### config.mk
export PLATFORM = ihp-sg13g2
export DESIGN_NAME = car_sensor_driver
export DESIGN_NICKNAME = d
export VERILOG_FILES = /design/src/rtl/car_sensor_pkg.sv /design/src/rtl/dwell_timer.sv /design/src/rtl/car_sensor_driver.sv
export SDC_FILE = /design/constraint.sdc
export NUM_CORES = 1
export LEC_CHECK = 0
export BUFFER_PORTS_ARGS = -buffer_cell sg13g2_buf_2
export CAP_MARGIN = 20
export CORE_AREA = 22 22 85 88
export CTS_CLUSTER_SIZE = 7
export DETAILED_ROUTE_END_ITERATION = 7
export DIE_AREA = 0 0 107 110
export HOLD_SLACK_MARGIN = 0.02
export PLACE_DENSITY = 0.41
export SYNTH_ARGS = -nofsm -noshare
export SYNTH_HDL_FRONTEND = slang
export SYNTH_SLANG_ARGS = --single-unit
export TNS_END_PERCENT = 100
### constraint.sdc
create_clock -name clk -period 1.1 [get_ports clk]
set_clock_uncertainty 0.2 [all_clocks]
set_input_delay 0.11 -clock clk [delete_from_list [all_inputs] [get_ports clk]]
set_output_delay 0.11 -clock clk [all_outputs]
set_load 0.1 [all_outputs]
### src/rtl/car_sensor_pkg.sv
// car_sensor_pkg
// Shared types and constants for the parking-lot sensor stimulus generator.
//   mode_t        : requested sequence (enter, exit, balk-in, reserved)
//   state_t       : sequence FSM states
//   PAT_*         : 2-bit {outer, inner} sensor patterns
//   phase_pattern : maps an FSM state and a latched mode to its sensor pattern
package car_sensor_pkg;

    typedef enum logic [1:0] {
        ENTER = 2'b00,
        EXIT  = 2'b01,
        BALK  = 2'b10,
        RSVD  = 2'b11
    } mode_t;

    typedef enum logic [2:0] {
        IDLE,
        P1,
        P2,
        P3,
        GAP
    } state_t;

    localparam logic [1:0] PAT_CLEAR = 2'b00;
    localparam logic [1:0] PAT_OUTER = 2'b10;
    localparam logic [1:0] PAT_BOTH  = 2'b11;
    localparam logic [1:0] PAT_INNER = 2'b01;

    // P1 and P3 are the only phases whose pattern depends on direction; P2 is
    // always both-blocked, so every phase boundary is a single-bit change.
    function automatic logic [1:0] phase_pattern(input state_t s, input mode_t m);
        logic [1:0] pat;
        pat = PAT_CLEAR;
        case (s)
            P1:      pat = (m == EXIT)  ? PAT_INNER : PAT_OUTER;
            P2:      pat = PAT_BOTH;
            P3:      pat = (m == ENTER) ? PAT_INNER : PAT_OUTER;
            default: pat = PAT_CLEAR;
        endcase
        return pat;
    endfunction

endpackage

### src/rtl/dwell_timer.sv
// dwell_timer
// Per-phase dwell counter. Counts 0..DWELL-1 and wraps on its own at the end
// of each phase, so phase boundaries restart it automatically.
//   clk    : system clock
//   reset  : synchronous active-high reset
//   clear  : hold the count at zero (used while the sequencer is idle)
//   expire : high on the last cycle of a phase
module dwell_timer #(
    parameter int DWELL = 4
) (
    input  logic clk,
    input  logic reset,
    input  logic clear,
    output logic expire
);

    localparam int W = (DWELL > 1) ? $clog2(DWELL) : 1;
    localparam logic [W-1:0] LAST = W'(DWELL - 1);

    logic [W-1:0] count;

    // With DWELL = 1 the wrap condition is always true, so the count is
    // pinned at zero and every cycle is a phase's last cycle.
    always_ff @(posedge clk) begin
        if (reset || clear || expire) begin
            count <= '0;
        end else begin
            count <= count + W'(1);
        end
    end

    assign expire = (count == LAST);

endmodule

### src/rtl/car_sensor_driver.sv
// car_sensor_driver
// Replays the outer/inner sensor sequence a car produces at the lot gate.
// A start in IDLE latches the mode and runs P1 -> P2 -> P3 -> GAP, each held
// for DWELL cycles, followed by a one-cycle done pulse back in IDLE.
// Optional feature macro: PARKING_MODEL_EN (adds the occupancy counter/port).
//   clk       : system clock
//   reset     : synchronous active-high reset
//   start     : sequence request, sampled only in IDLE
//   mode      : 00 enter, 01 exit, 10 balk-in, 11 reserved (ignored)
//   outer     : outer sensor level, 1 = blocked
//   inner     : inner sensor level, 1 = blocked
//   busy      : high while a sequence is running
//   done      : one-cycle pulse when a sequence completes
//   occupancy : expected car count (PARKING_MODEL_EN only)
module car_sensor_driver
    import car_sensor_pkg::*;
#(
    parameter int DWELL    = 4,
    parameter int CAPACITY = 25
) (
    input  logic       clk,
    input  logic       reset,
    input  logic       start,
    input  logic [1:0] mode,
    output logic       outer,
    output logic       inner,
    output logic       busy,
    output logic       done
`ifdef PARKING_MODEL_EN
    ,
    output logic [4:0] occupancy
`endif
);

    state_t state;
    state_t state_next;
    mode_t  mode_q;
    mode_t  mode_next;
    logic   expire;
    logic   start_ok;
    logic   seq_end;

    // The occupancy counter is 5 bits wide, so the capacity must fit in it.
    if (CAPACITY < 0 || CAPACITY > 31) begin : g_capacity_out_of_range
    end

    dwell_timer #(
        .DWELL(DWELL)
    ) u_dwell_timer (
        .clk    (clk),
        .reset  (reset),
        .clear  (state == IDLE),
        .expire (expire)
    );

    assign start_ok = (state == IDLE) && start && (mode != RSVD);
    assign seq_end  = (state == GAP) && expire;

    always_comb begin
        state_next = state;
        mode_next  = mode_q;
        case (state)
            IDLE: begin
                if (start_ok) begin
                    state_next = P1;
                    mode_next  = mode_t'(mode);
                end
            end
            P1:      if (expire) state_next = P2;
            P2:      if (expire) state_next = P3;
            P3:      if (expire) state_next = GAP;
            GAP:     if (expire) state_next = IDLE;
            default: state_next = IDLE;
        endcase
    end

    // Outputs are registered from the next state, so the P1 pattern and busy
    // appear at the same edge that accepts start.
    always_ff @(posedge clk) begin
        if (reset) begin
            state          <= IDLE;
            mode_q         <= ENTER;
            {outer, inner} <= PAT_CLEAR;
            busy           <= 1'b0;
            done           <= 1'b0;
        end else begin
            state          <= state_next;
            mode_q         <= mode_next;
            {outer, inner} <= phase_pattern(state_next, mode_next);
            busy           <= (state_next != IDLE);
            done           <= seq_end;
        end
    end

`ifdef PARKING_MODEL_EN
    // Updated on the same edge that raises done; a full lot ignores enters
    // and an empty lot ignores exits, while the sequence itself still runs.
    always_ff @(posedge clk) begin
        if (reset) begin
            occupancy <= 5'd0;
        end else if (seq_end) begin
            if (mode_q == ENTER && occupancy < 5'(CAPACITY)) begin
                occupancy <= occupancy + 5'd1;
            end else if (mode_q == EXIT && occupancy != 5'd0) begin
                occupancy <= occupancy - 5'd1;
            end
        end
    end
`endif

endmodule

==> metrics, run 1 <==
initial antenna violation count 0; antenna viol nets, final 0; Post-Syn Area ~1000 um2; vias in the first global route 476; R2R Path End outer; data required time of the critical path 0.93 ns; Synth Warn # 1; RR Startpoint state[0]; # setup viols final 0; H-tree depth 1; power per cell area around 610 nW/um2; Seq/Total Area, Yosys 0.534; Worst R2R Setup Slack ~0.015 ns; Filler Cells Inserted 286; Worst Hold Endpoint state[0]; vias per inst ~5; IO Port Bufs 8; via count 476; final hold viol count 0; Diodes inserted 0; post-DP HPWL 1330 um; CTS Buf Count 3; total global-route track usage 0.0227; fin crit share 0.987; run status completed; Synth cell types 23; RSZ-0062 raised after global routing yes; FP Rows 17; clock buffer depth 2; hold path depth 4; overall power 0.819 mW; Root Driver buf_2; Top Usage Layer GRT Metal2; drt wl/cell roughly 18 um; synthesized instance count 57; # DRC 0; worst-margin pin slew roughly 0.21 ns; Hold Path Origin start; total congestion overflow 0; NumNets Final 100; Fin Setup TNS 0 ns; pins over their fanout limit 0; IO Pins 9; type of the worst setup path register to register; Die Area 11800 um2; Clk Latency, worst-skew pair 0.17 ns; final hold slack around 0.027 ns; routability-driven placement congestion ratio 0.486; endpoint class of the critical path register; n_taps 0; startpoint class of the critical path register; Starting DRT DRC Count 25; largest net degree at the start of global routing 7; WL final 1670 um; grt Metal2 use 0.0539; Max FO, Critical Path 3; synthesized area per cell 17.7 um2; Die Wd 107 um; Worst Hold Class input port to register; number of synthesized register bits 11; Final min period ~1.1 ns; Die H 110 um; Pre-antenna DRT Iters 4; final core utilization 0.331; final setup margin 0.0148 ns; Peak VDD IR 3330 uV; CP arrival 0.91 ns; CTS tree built; Setup WS pre-CTS 0.00681 ns; Slew Limit Fails 0; Leak 171 nW; first-pass GRT wire length roughly 2800 um; MaxCap Viol Count 0; slew margin rel. 0.914; Max Clock Freq 921 MHz; starting density of the core 0.250; # clock sinks 11; r2r worst-path depth 5; routing usage on Metal3 0.0385; core area 4040 um2; Metal4 Resource Use GR 0; proportion of layout cells with a drive suffix above 1 0.255; Worst-path clk slew 0.07 ns; area grow syn2layout 32.7%
-- report_power, final --
| group | switching, mW | internal (mW) |
|---|---|---|
| Sequential | 0.00637 | 0.561 |
| Clock | 0.0838 | 0.0573 |
| Combinational | 0.0680 | 0.0423 |
| Total | 0.158 | 0.661 |
-- synthesized netlist by cell type --
cell	count	area [um2]
nand2_1	7	50.8
and3_1	1	12.7
xor2_1	1	14.5
nor3_1	3	27.2
dfrbpq_1	11	539
nor2_1	4	29.0
nand3b_1	1	12.7
a21oi_1	4	36.3
nor3_2	1	16.3
or2_1	2	18.1
xnor2_1	2	29.0
o21ai_1	3	27.2
nand2b_1	1	9.07
nor2b_1	3	27.2
inv_1	1	5.44
buf_8	1	23.6
or3_1	1	12.7
nand3_1	4	36.3
mux2_1	2	36.3
tiehi	1	7.26
a21o_1	1	12.7
nand4_1	1	10.9
a221oi_1	1	14.5
-- critical path: stages, from the launching register on --
cell and delay [ns]:
dfrbpq_2 0.21, nor3_2 0.11, and3_2 0.17, a21oi_2 0.03, or2_1 0.14, a221oi_1 0.08
-- flip-flops by register name (all words and copies together), names as in the netlist --
signal,cells
done,1
state,3
outer,1
busy,1
u_dwell_timer.count,2
inner,1
mode_q,2
-- placed cells by master, fill, tap and decap left out, types with 2 or more instances in the layout --
cell,count
a21oi_1,3
mux2_1,2
dlygate4sd3_1,3
nor2_1,3
nor3_1,3
nor2b_1,3
buf_2,14
inv_1,2
o21ai_1,3
or2_1,2
dfrbpq_2,4
buf_1,9
tiehi,11
dfrbpq_1,7
nand3_1,4
xnor2_1,2
nand2_1,6
-- per-layer routing --
layer   vias up  share of wire  wire [um]
Metal5        -              0          0
Metal4        0          0.028         46
Metal3       10           0.46        771
Metal2      199           0.51        854
Metal1      267              -          -
-- cell type report --
cell class                 count  area, um2  share of cell area
tie                           11       79.8              0.0596
inverter                       1       5.44             0.00407
multi-input combinational     43        446               0.333
clock buffer                   3       27.2              0.0203
sequential                    11        546               0.408
timing repair buffer          24        229               0.171
clock inverter                 1       5.44             0.00407
-- how the worst max path moves through the flow --
stage	slack, ns	from	to	cells past startpoint
floorplan	0.008	state[2]	mode_q[1]	5
global placement	0.006	state[1]	outer	5
detailed placement	0.007	state[1]	outer	5
CTS	0.004	state[1]	outer	5
global route	-0.06	state[2]	outer	5
finish	0.01	state[0]	outer	5
-- cells by family (layout without fill, tap and decap cells) --
logic type	after synthesis	count (layout)	share of synthesized area
AND/OR/NAND/NOR	29	29	0.261
multiplexers	2	2	0.0360
XOR/XNOR	3	3	0.0432
AO/OA/AOI/OAI	9	9	0.0899
other	1	11	0.00719
buffers and inverters	2	29	0.0288
flip-flops	11	11	0.534
-- repair_timing --
| item | in CTS | in global routing |
|---|---|---|
| endpoints found under the hold margin | 11 | 0 |
| setup endpoints to repair | 3 | 6 |
| pin swaps | 0 | 6 |
| setup buffers | 0 | 2 |
| resized for setup | 2 | 7 |
| hold buffers | 3 | 0 |
-- metrics by stage --
| stage | cells | cell area (um2) |
|---|---|---|
| after floorplan | 67 | 1080 |
| after global placement | 85 | 1210 |
| after detailed placement | 85 | 1210 |
| after CTS | 92 | 1300 |
| after global routing | 94 | 1340 |
| final | 94 | 1340 |
No activity file was read; power rests on OpenSTA's default activity.
==> run 2: changes to the inputs <==
--- a/config.mk
+++ b/config.mk
@@ -12,7 +12,7 @@
 export DETAILED_ROUTE_END_ITERATION = 7
 export DIE_AREA = 0 0 107 110
 export HOLD_SLACK_MARGIN = 0.02
-export PLACE_DENSITY = 0.41
+export PLACE_DENSITY = 0.4
 export SYNTH_ARGS = -nofsm -noshare
 export SYNTH_HDL_FRONTEND = slang
 export SYNTH_SLANG_ARGS = --single-unit
==> constraint.sdc (replaced) <==
create_clock -name clk -period 1.2 [get_ports clk]
set_clock_uncertainty 0.2 [all_clocks]
set_input_delay 0.12 -clock clk [delete_from_list [all_inputs] [get_ports clk]]
set_output_delay 0.12 -clock clk [all_outputs]
set_load 0.1 [all_outputs]
==> run 2 against run 1 <==
Effect of this change:
- sequential power fell by 7.7%
- first-iteration DRC count rose by 32%
- routed wire length fell by 2.5%
- core utilization fell by 1.8 points
- global-route usage barely moved
- critical endpoint unchanged
==> metrics, run 2 (synthesis gave the netlist of run 1 again) <==
run status completed; # DRC 0 (unchanged); CTS Buf Count 3 (unchanged); Max Clock Freq around 870 MHz; Peak VDD IR 4600 uV (+38%); Hold Path Origin start; CP arrival 0.97 ns (+0.06 ns); Worst path slowest cell dlygate4sd3_1; # setup viols final 0 (unchanged); type of the worst setup path input port to register; initial antenna violation count 0 (unchanged); drt wl/cell 18.7 um (+5.4%); # clock sinks 11 (unchanged); Worst-path clk slew 0.06 ns (about the same); IO Pins 9 (unchanged); starting density of the core 0.250 (unchanged); proportion of layout cells with a drive suffix above 1 0.207 (-0.0484); NumNets Final 93 (-7.0%); endpoint class of the critical path register; Max FO, Critical Path 3 (unchanged); Die Area 11800 um2 (unchanged); WL final 1630 um (-2.5%); routability-driven placement congestion ratio 0.484 (-0.43%); Leak 175 nW (+2.4%); via count 454 (-4.6%); area grow syn2layout 25.7%; CTS tree built; total congestion overflow 0 (unchanged); Starting DRT DRC Count 33 (+32%); vias in the first global route 458 (-3.8%); Die H 110 um (unchanged); FP Rows 17 (unchanged); first-pass GRT wire length 2690 um (-2.9%); Placed Cells 79 (-7.1%); Pre-antenna DRT Iters 4 (unchanged); RSZ-0062 raised after global routing yes; clock buffer depth 2 (unchanged); Die Wd 107 um (unchanged); startpoint class of the critical path input port; Diodes inserted 0 (unchanged); core area 4040 um2 (unchanged); final hold viol count 0 (unchanged); largest net degree at the start of global routing 9 (+2); fin area 1270 um2 (-5.3%); total global-route track usage 0.0224 (-0.000359); Post-DP Area 1170 um2 (-3.7%); n_taps 0 (unchanged); slowest stage delay, CP 0.36 ns (+0.15 ns); RR Startpoint state[2]; Root Driver buf_2; data required time of the critical path 1.03 ns (+0.10 ns); Layout Cells excl Fill 87 (-7.4%); slew margin rel. 0.915 (about the same); Regs by FF count state (3), mode_q (2), u_dwell_timer.count (2); cells along the critical path dlygate4sd3_1, buf_2, nand2_2, and3_1, a21oi_1, or2_1, a221oi_1; Filler Cells Inserted 287 (+0.35%); worst-margin pin slew 0.214 ns (-0.000911 ns); vias per inst 5.22 (+3.1%); power per cell area 587 nW/um2 (-4.0%); pins over their fanout limit 0 (unchanged); commonest cells after routing, fill and taps aside tiehi, buf_2, nand2_1, dfrbpq_1, buf_1; MaxCap Viol Count 0 (unchanged); Most flops, register state; Worst Hold Class input port to register; post-DP HPWL 1300 um (-2.5%); H-tree depth 1 (unchanged); Clk Latency, worst-skew pair 0.17 ns (about the same); antenna viol nets, final 0 (unchanged); Final min period ~1.1 ns; fin crit share 0.957; Slew Limit Fails 0 (unchanged); overall power 0.745 mW (-9.1%); max reg flops 3 (unchanged); IO Port Bufs 8 (unchanged); start point of the critical path mode[1]
run 2: report_power, final:
group          internal, mW  switching [mW]
registers             0.515         0.00873
logic                0.0328          0.0581
clock network        0.0525          0.0771
run 2: worst max-delay path: cells and delay by family:
family / cells / cell delay [ns]
AND/OR/NAND/NOR: 3 / 0.30
buffers and inverters: 2 / 0.44
AO/OA/AOI/OAI: 2 / 0.12
run 2: area by class of cell:
type	instances	area, um2	area share
clock buffers	3	27.2	0.0215
clock inverters	1	5.44	0.00429
repair buffers	17	165	0.130
inverters	1	5.44	0.00429
flip-flops and latches	11	548	0.432
multi-input cells	43	437	0.345
tie cells	11	79.8	0.0629
run 2: timing repair:
| item | in CTS | in global routing |
|---|---|---|
| gates resized for setup | 0 | 6 |
| endpoints found under the hold margin | 5 | 0 |
| hold buffers | 3 | 0 |
| setup buffers | 0 | 2 |
| endpoints found under the setup margin | 0 | 3 |
run 2: routing by layer:
metal	vias to the layer above	routed length, um	track usage	part of all wire
Metal2	199	927	0.0613	0.57
Metal5	-	0	0	0
Metal4	0	13	0	0.0080
Metal3	2	691	0.0315	0.42
Metal1	253	-	-	-
run 2: per-stage QoR:
stage / utilization / setup WS [ns] / hold WS (ns) / setup TNS [ns]
6_report: 0.314 / 0.0522 / 0.0906 / 0
5_1_grt: 0.314 / -0.00713 / 0.0993 / -0.00713
4_1_cts: 0.309 / 0.0240 / 0.0795 / 0
3_5_place_dp: 0.289 / 0.0647 / 0.106 / 0
3_3_place_gp: 0.289 / 0.0380 / 0.103 / 0
2_1_floorplan: - / 0.0768 / -0.0273 / 0
run 2: worst paths after layout:
kind                            endpoint  slack (ns)  cells past startpoint
setup / recovery                   outer        0.05                      7
hold / removal                 mode_q[0]        0.09                      5
setup reg to reg                   inner        0.08                      6
hold reg to reg   u_dwell_timer.count[0]        0.11                      1
==> run 3: changes to the inputs <==
--- a/config.mk
+++ b/config.mk
@@ -7,10 +7,10 @@
 export LEC_CHECK = 0
 export BUFFER_PORTS_ARGS = -buffer_cell sg13g2_buf_2
 export CAP_MARGIN = 20
-export CORE_AREA = 22 22 85 88
+export CORE_AREA = 20 20 83 86
 export CTS_CLUSTER_SIZE = 7
 export DETAILED_ROUTE_END_ITERATION = 7
-export DIE_AREA = 0 0 107 110
+export DIE_AREA = 0 0 103 106
 export HOLD_SLACK_MARGIN = 0.02
 export PLACE_DENSITY = 0.4
 export SYNTH_ARGS = -nofsm -noshare
==> run 3 against run 2 <==
Effect of this change:
- cell count is 4.6% higher
- core utilization is 3.1 points higher
- maximum frequency is 0.18% higher
- sequential share of layout area is 1.1 points lower
- clock power is 3% higher
- sequential power hardly changed
- largest cell class unchanged
==> metrics, run 3 (synthesis gave the netlist of run 1 again) <==
run status completed; IO Port Bufs 8 (unchanged); total congestion overflow 0 (unchanged); Leak 156 nW (-11%); CP arrival 0.99 ns (+0.02 ns); vias per inst 5.05 (-3.1%); # setup viols final 0 (unchanged); largest net degree at the start of global routing 9 (unchanged); clock buffer depth 2 (unchanged); data required time of the critical path 1.04 ns (about the same); Max FO, Critical Path 3 (unchanged); Worst R2R Setup Slack 0.07 ns (about the same); kind of cell adding the most delay to the critical path buffers and inverters; Pre-antenna DRT Iters 4 (unchanged); n_taps 0 (unchanged); total global-route track usage 0.0236 (+0.00123); cells along the critical path dlygate4sd3_1, buf_2, nand2_1, nand3_1, mux2_1, nor2b_1; Die Area 10900 um2 (-7.2%); Worst-path clk slew 0.08 ns (+0.02 ns); Die Wd 103 um (-3.7%); vias in the first global route 462 (+0.87%); starting density of the core 0.267 (+0.0176); worst-margin pin slew 0.216 ns (+0.00185 ns); Routed Metal2 length 891 um (-3.9%); Metal3 WL post-DR 772 um (+12%); Worst Hold Class input port to register; fin area 1300 um2 (+2.6%); Diodes inserted 0 (unchanged); type of the worst setup path input port to register; H-tree depth 1 (unchanged); NumNets Final 97 (+4.3%); slew margin rel. 0.914 (about the same); commonest cells after routing, fill and taps aside tiehi, buf_2, buf_1; antenna viol nets, final 0 (unchanged); Max Clock Freq 873 MHz (+0.18%); proportion of layout cells with a drive suffix above 1 0.209 (+0.00189); max reg flops 3 (unchanged); endpoint class of the critical path register; CTS tree built; power per cell area 576 nW/um2 (-1.9%); WL final 1720 um (+5.3%); core area 3770 um2 (-6.6%); drt wl/cell 18.9 um (+0.65%); Slew Limit Fails 0 (unchanged); IO Pins 9 (unchanged); Post-DP Area 1180 um2 (+0.62%); final hold slack 0.0780 ns (-0.0126 ns); final core utilization 0.345 (+0.0308); Most flops, register state; slowest stage delay, CP 0.36 ns (about the same); Die H 106 um (-3.6%); first-pass GRT wire length 2740 um (+1.9%); Clk Latency, worst-skew pair 0.17 ns (about the same); pins over their fanout limit 0 (unchanged); # DRC 0 (unchanged); RSZ-0062 raised after global routing yes; Metal4 WL post-DR 54 um (+320%); CTS Buf Count 3 (unchanged); startpoint class of the critical path input port; initial antenna violation count 0 (unchanged); CP Buf/Inv Count 2 (unchanged); area grow syn2layout 29.0%; Worst path slowest cell dlygate4sd3_1; # clock sinks 11 (unchanged); Placed Cells 80 (+1.3%); Regs by FF count state (3), mode_q (2), u_dwell_timer.count (2); FP Rows 16 (-1); Peak VDD IR 2230 uV (-52%); Layout Cells excl Fill 91 (+4.6%); Starting DRT DRC Count 33 (unchanged); Filler Cells Inserted 261 (-9.1%); Root Driver buf_2; final hold viol count 0 (unchanged); via count 460 (+1.3%); post-DP HPWL 1310 um (+1.0%); Fin Setup TNS 0 ns (unchanged); Final min period 1.15 ns (-0.00212 ns); MaxCap Viol Count 0 (unchanged); fin crit share 0.955 (-0.00176); routability-driven placement congestion ratio 0.510 (+5.4%)
-- run 3: area by class of cell --
class | instances | area [um2] | share of cell area
clock buffers | 3 | 27.2 | 0.0209
clock inverters | 1 | 5.44 | 0.00418
inverters | 1 | 5.44 | 0.00418
multi-input cells | 43 | 441 | 0.339
flip-flops and latches | 11 | 548 | 0.421
tie cells | 11 | 79.8 | 0.0614
repair buffers | 21 | 194 | 0.149
-- run 3: where the power goes --
part / total, mW / switching [mW] / internal [mW]
Sequential: 0.523 / 0.00826 / 0.515
Combinational: 0.0932 / 0.0597 / 0.0334
Clock: 0.134 / 0.0808 / 0.0526
-- run 3: repair_timing --
item                                   in CTS  in global routing
setup buffers                               0                  5
endpoints found under the hold margin       5                  0
setup endpoints to repair                   1                  4
pin swaps                                   0                  5
hold buffers                                3                  0
resized for setup                           2                  5
-- run 3: metrics by stage --
stage,setup WS [ns],power [mW]
final,0.0543,0.750
after global routing,-0.0298,0.784
after CTS,0.00955,0.755
after detailed placement,0.0372,0.615
after global placement,0.0221,0.617
after floorplan,0.0768,0.589
-- run 3: worst reg2reg max path, delay by kind of cell, from the launching register on --
family / cells / stage delay (ns)
flip-flops: 1 / 0.24
AND/OR/NAND/NOR: 2 / 0.20
multiplexers: 1 / 0.18
XOR/XNOR: 1 / 0.10
AO/OA/AOI/OAI: 1 / 0.08
-- run 3: layer usage --
metal / global-route usage / share of wire / up-vias
Metal3: 0.0375 / 0.45 / 9
Metal1: - / - / 262
Metal4: 0.000460 / 0.031 / 0
Metal2: 0.0598 / 0.52 / 189
Metal5: 0 / 0 / -
-- run 3: worst paths after layout --
kind                to  cells past startpoint       from
min reg2reg      outer                      2  mode_q[1]
min           state[0]                      4      start
max reg2reg      inner                      5   state[0]
max          mode_q[1]                      6    mode[1]
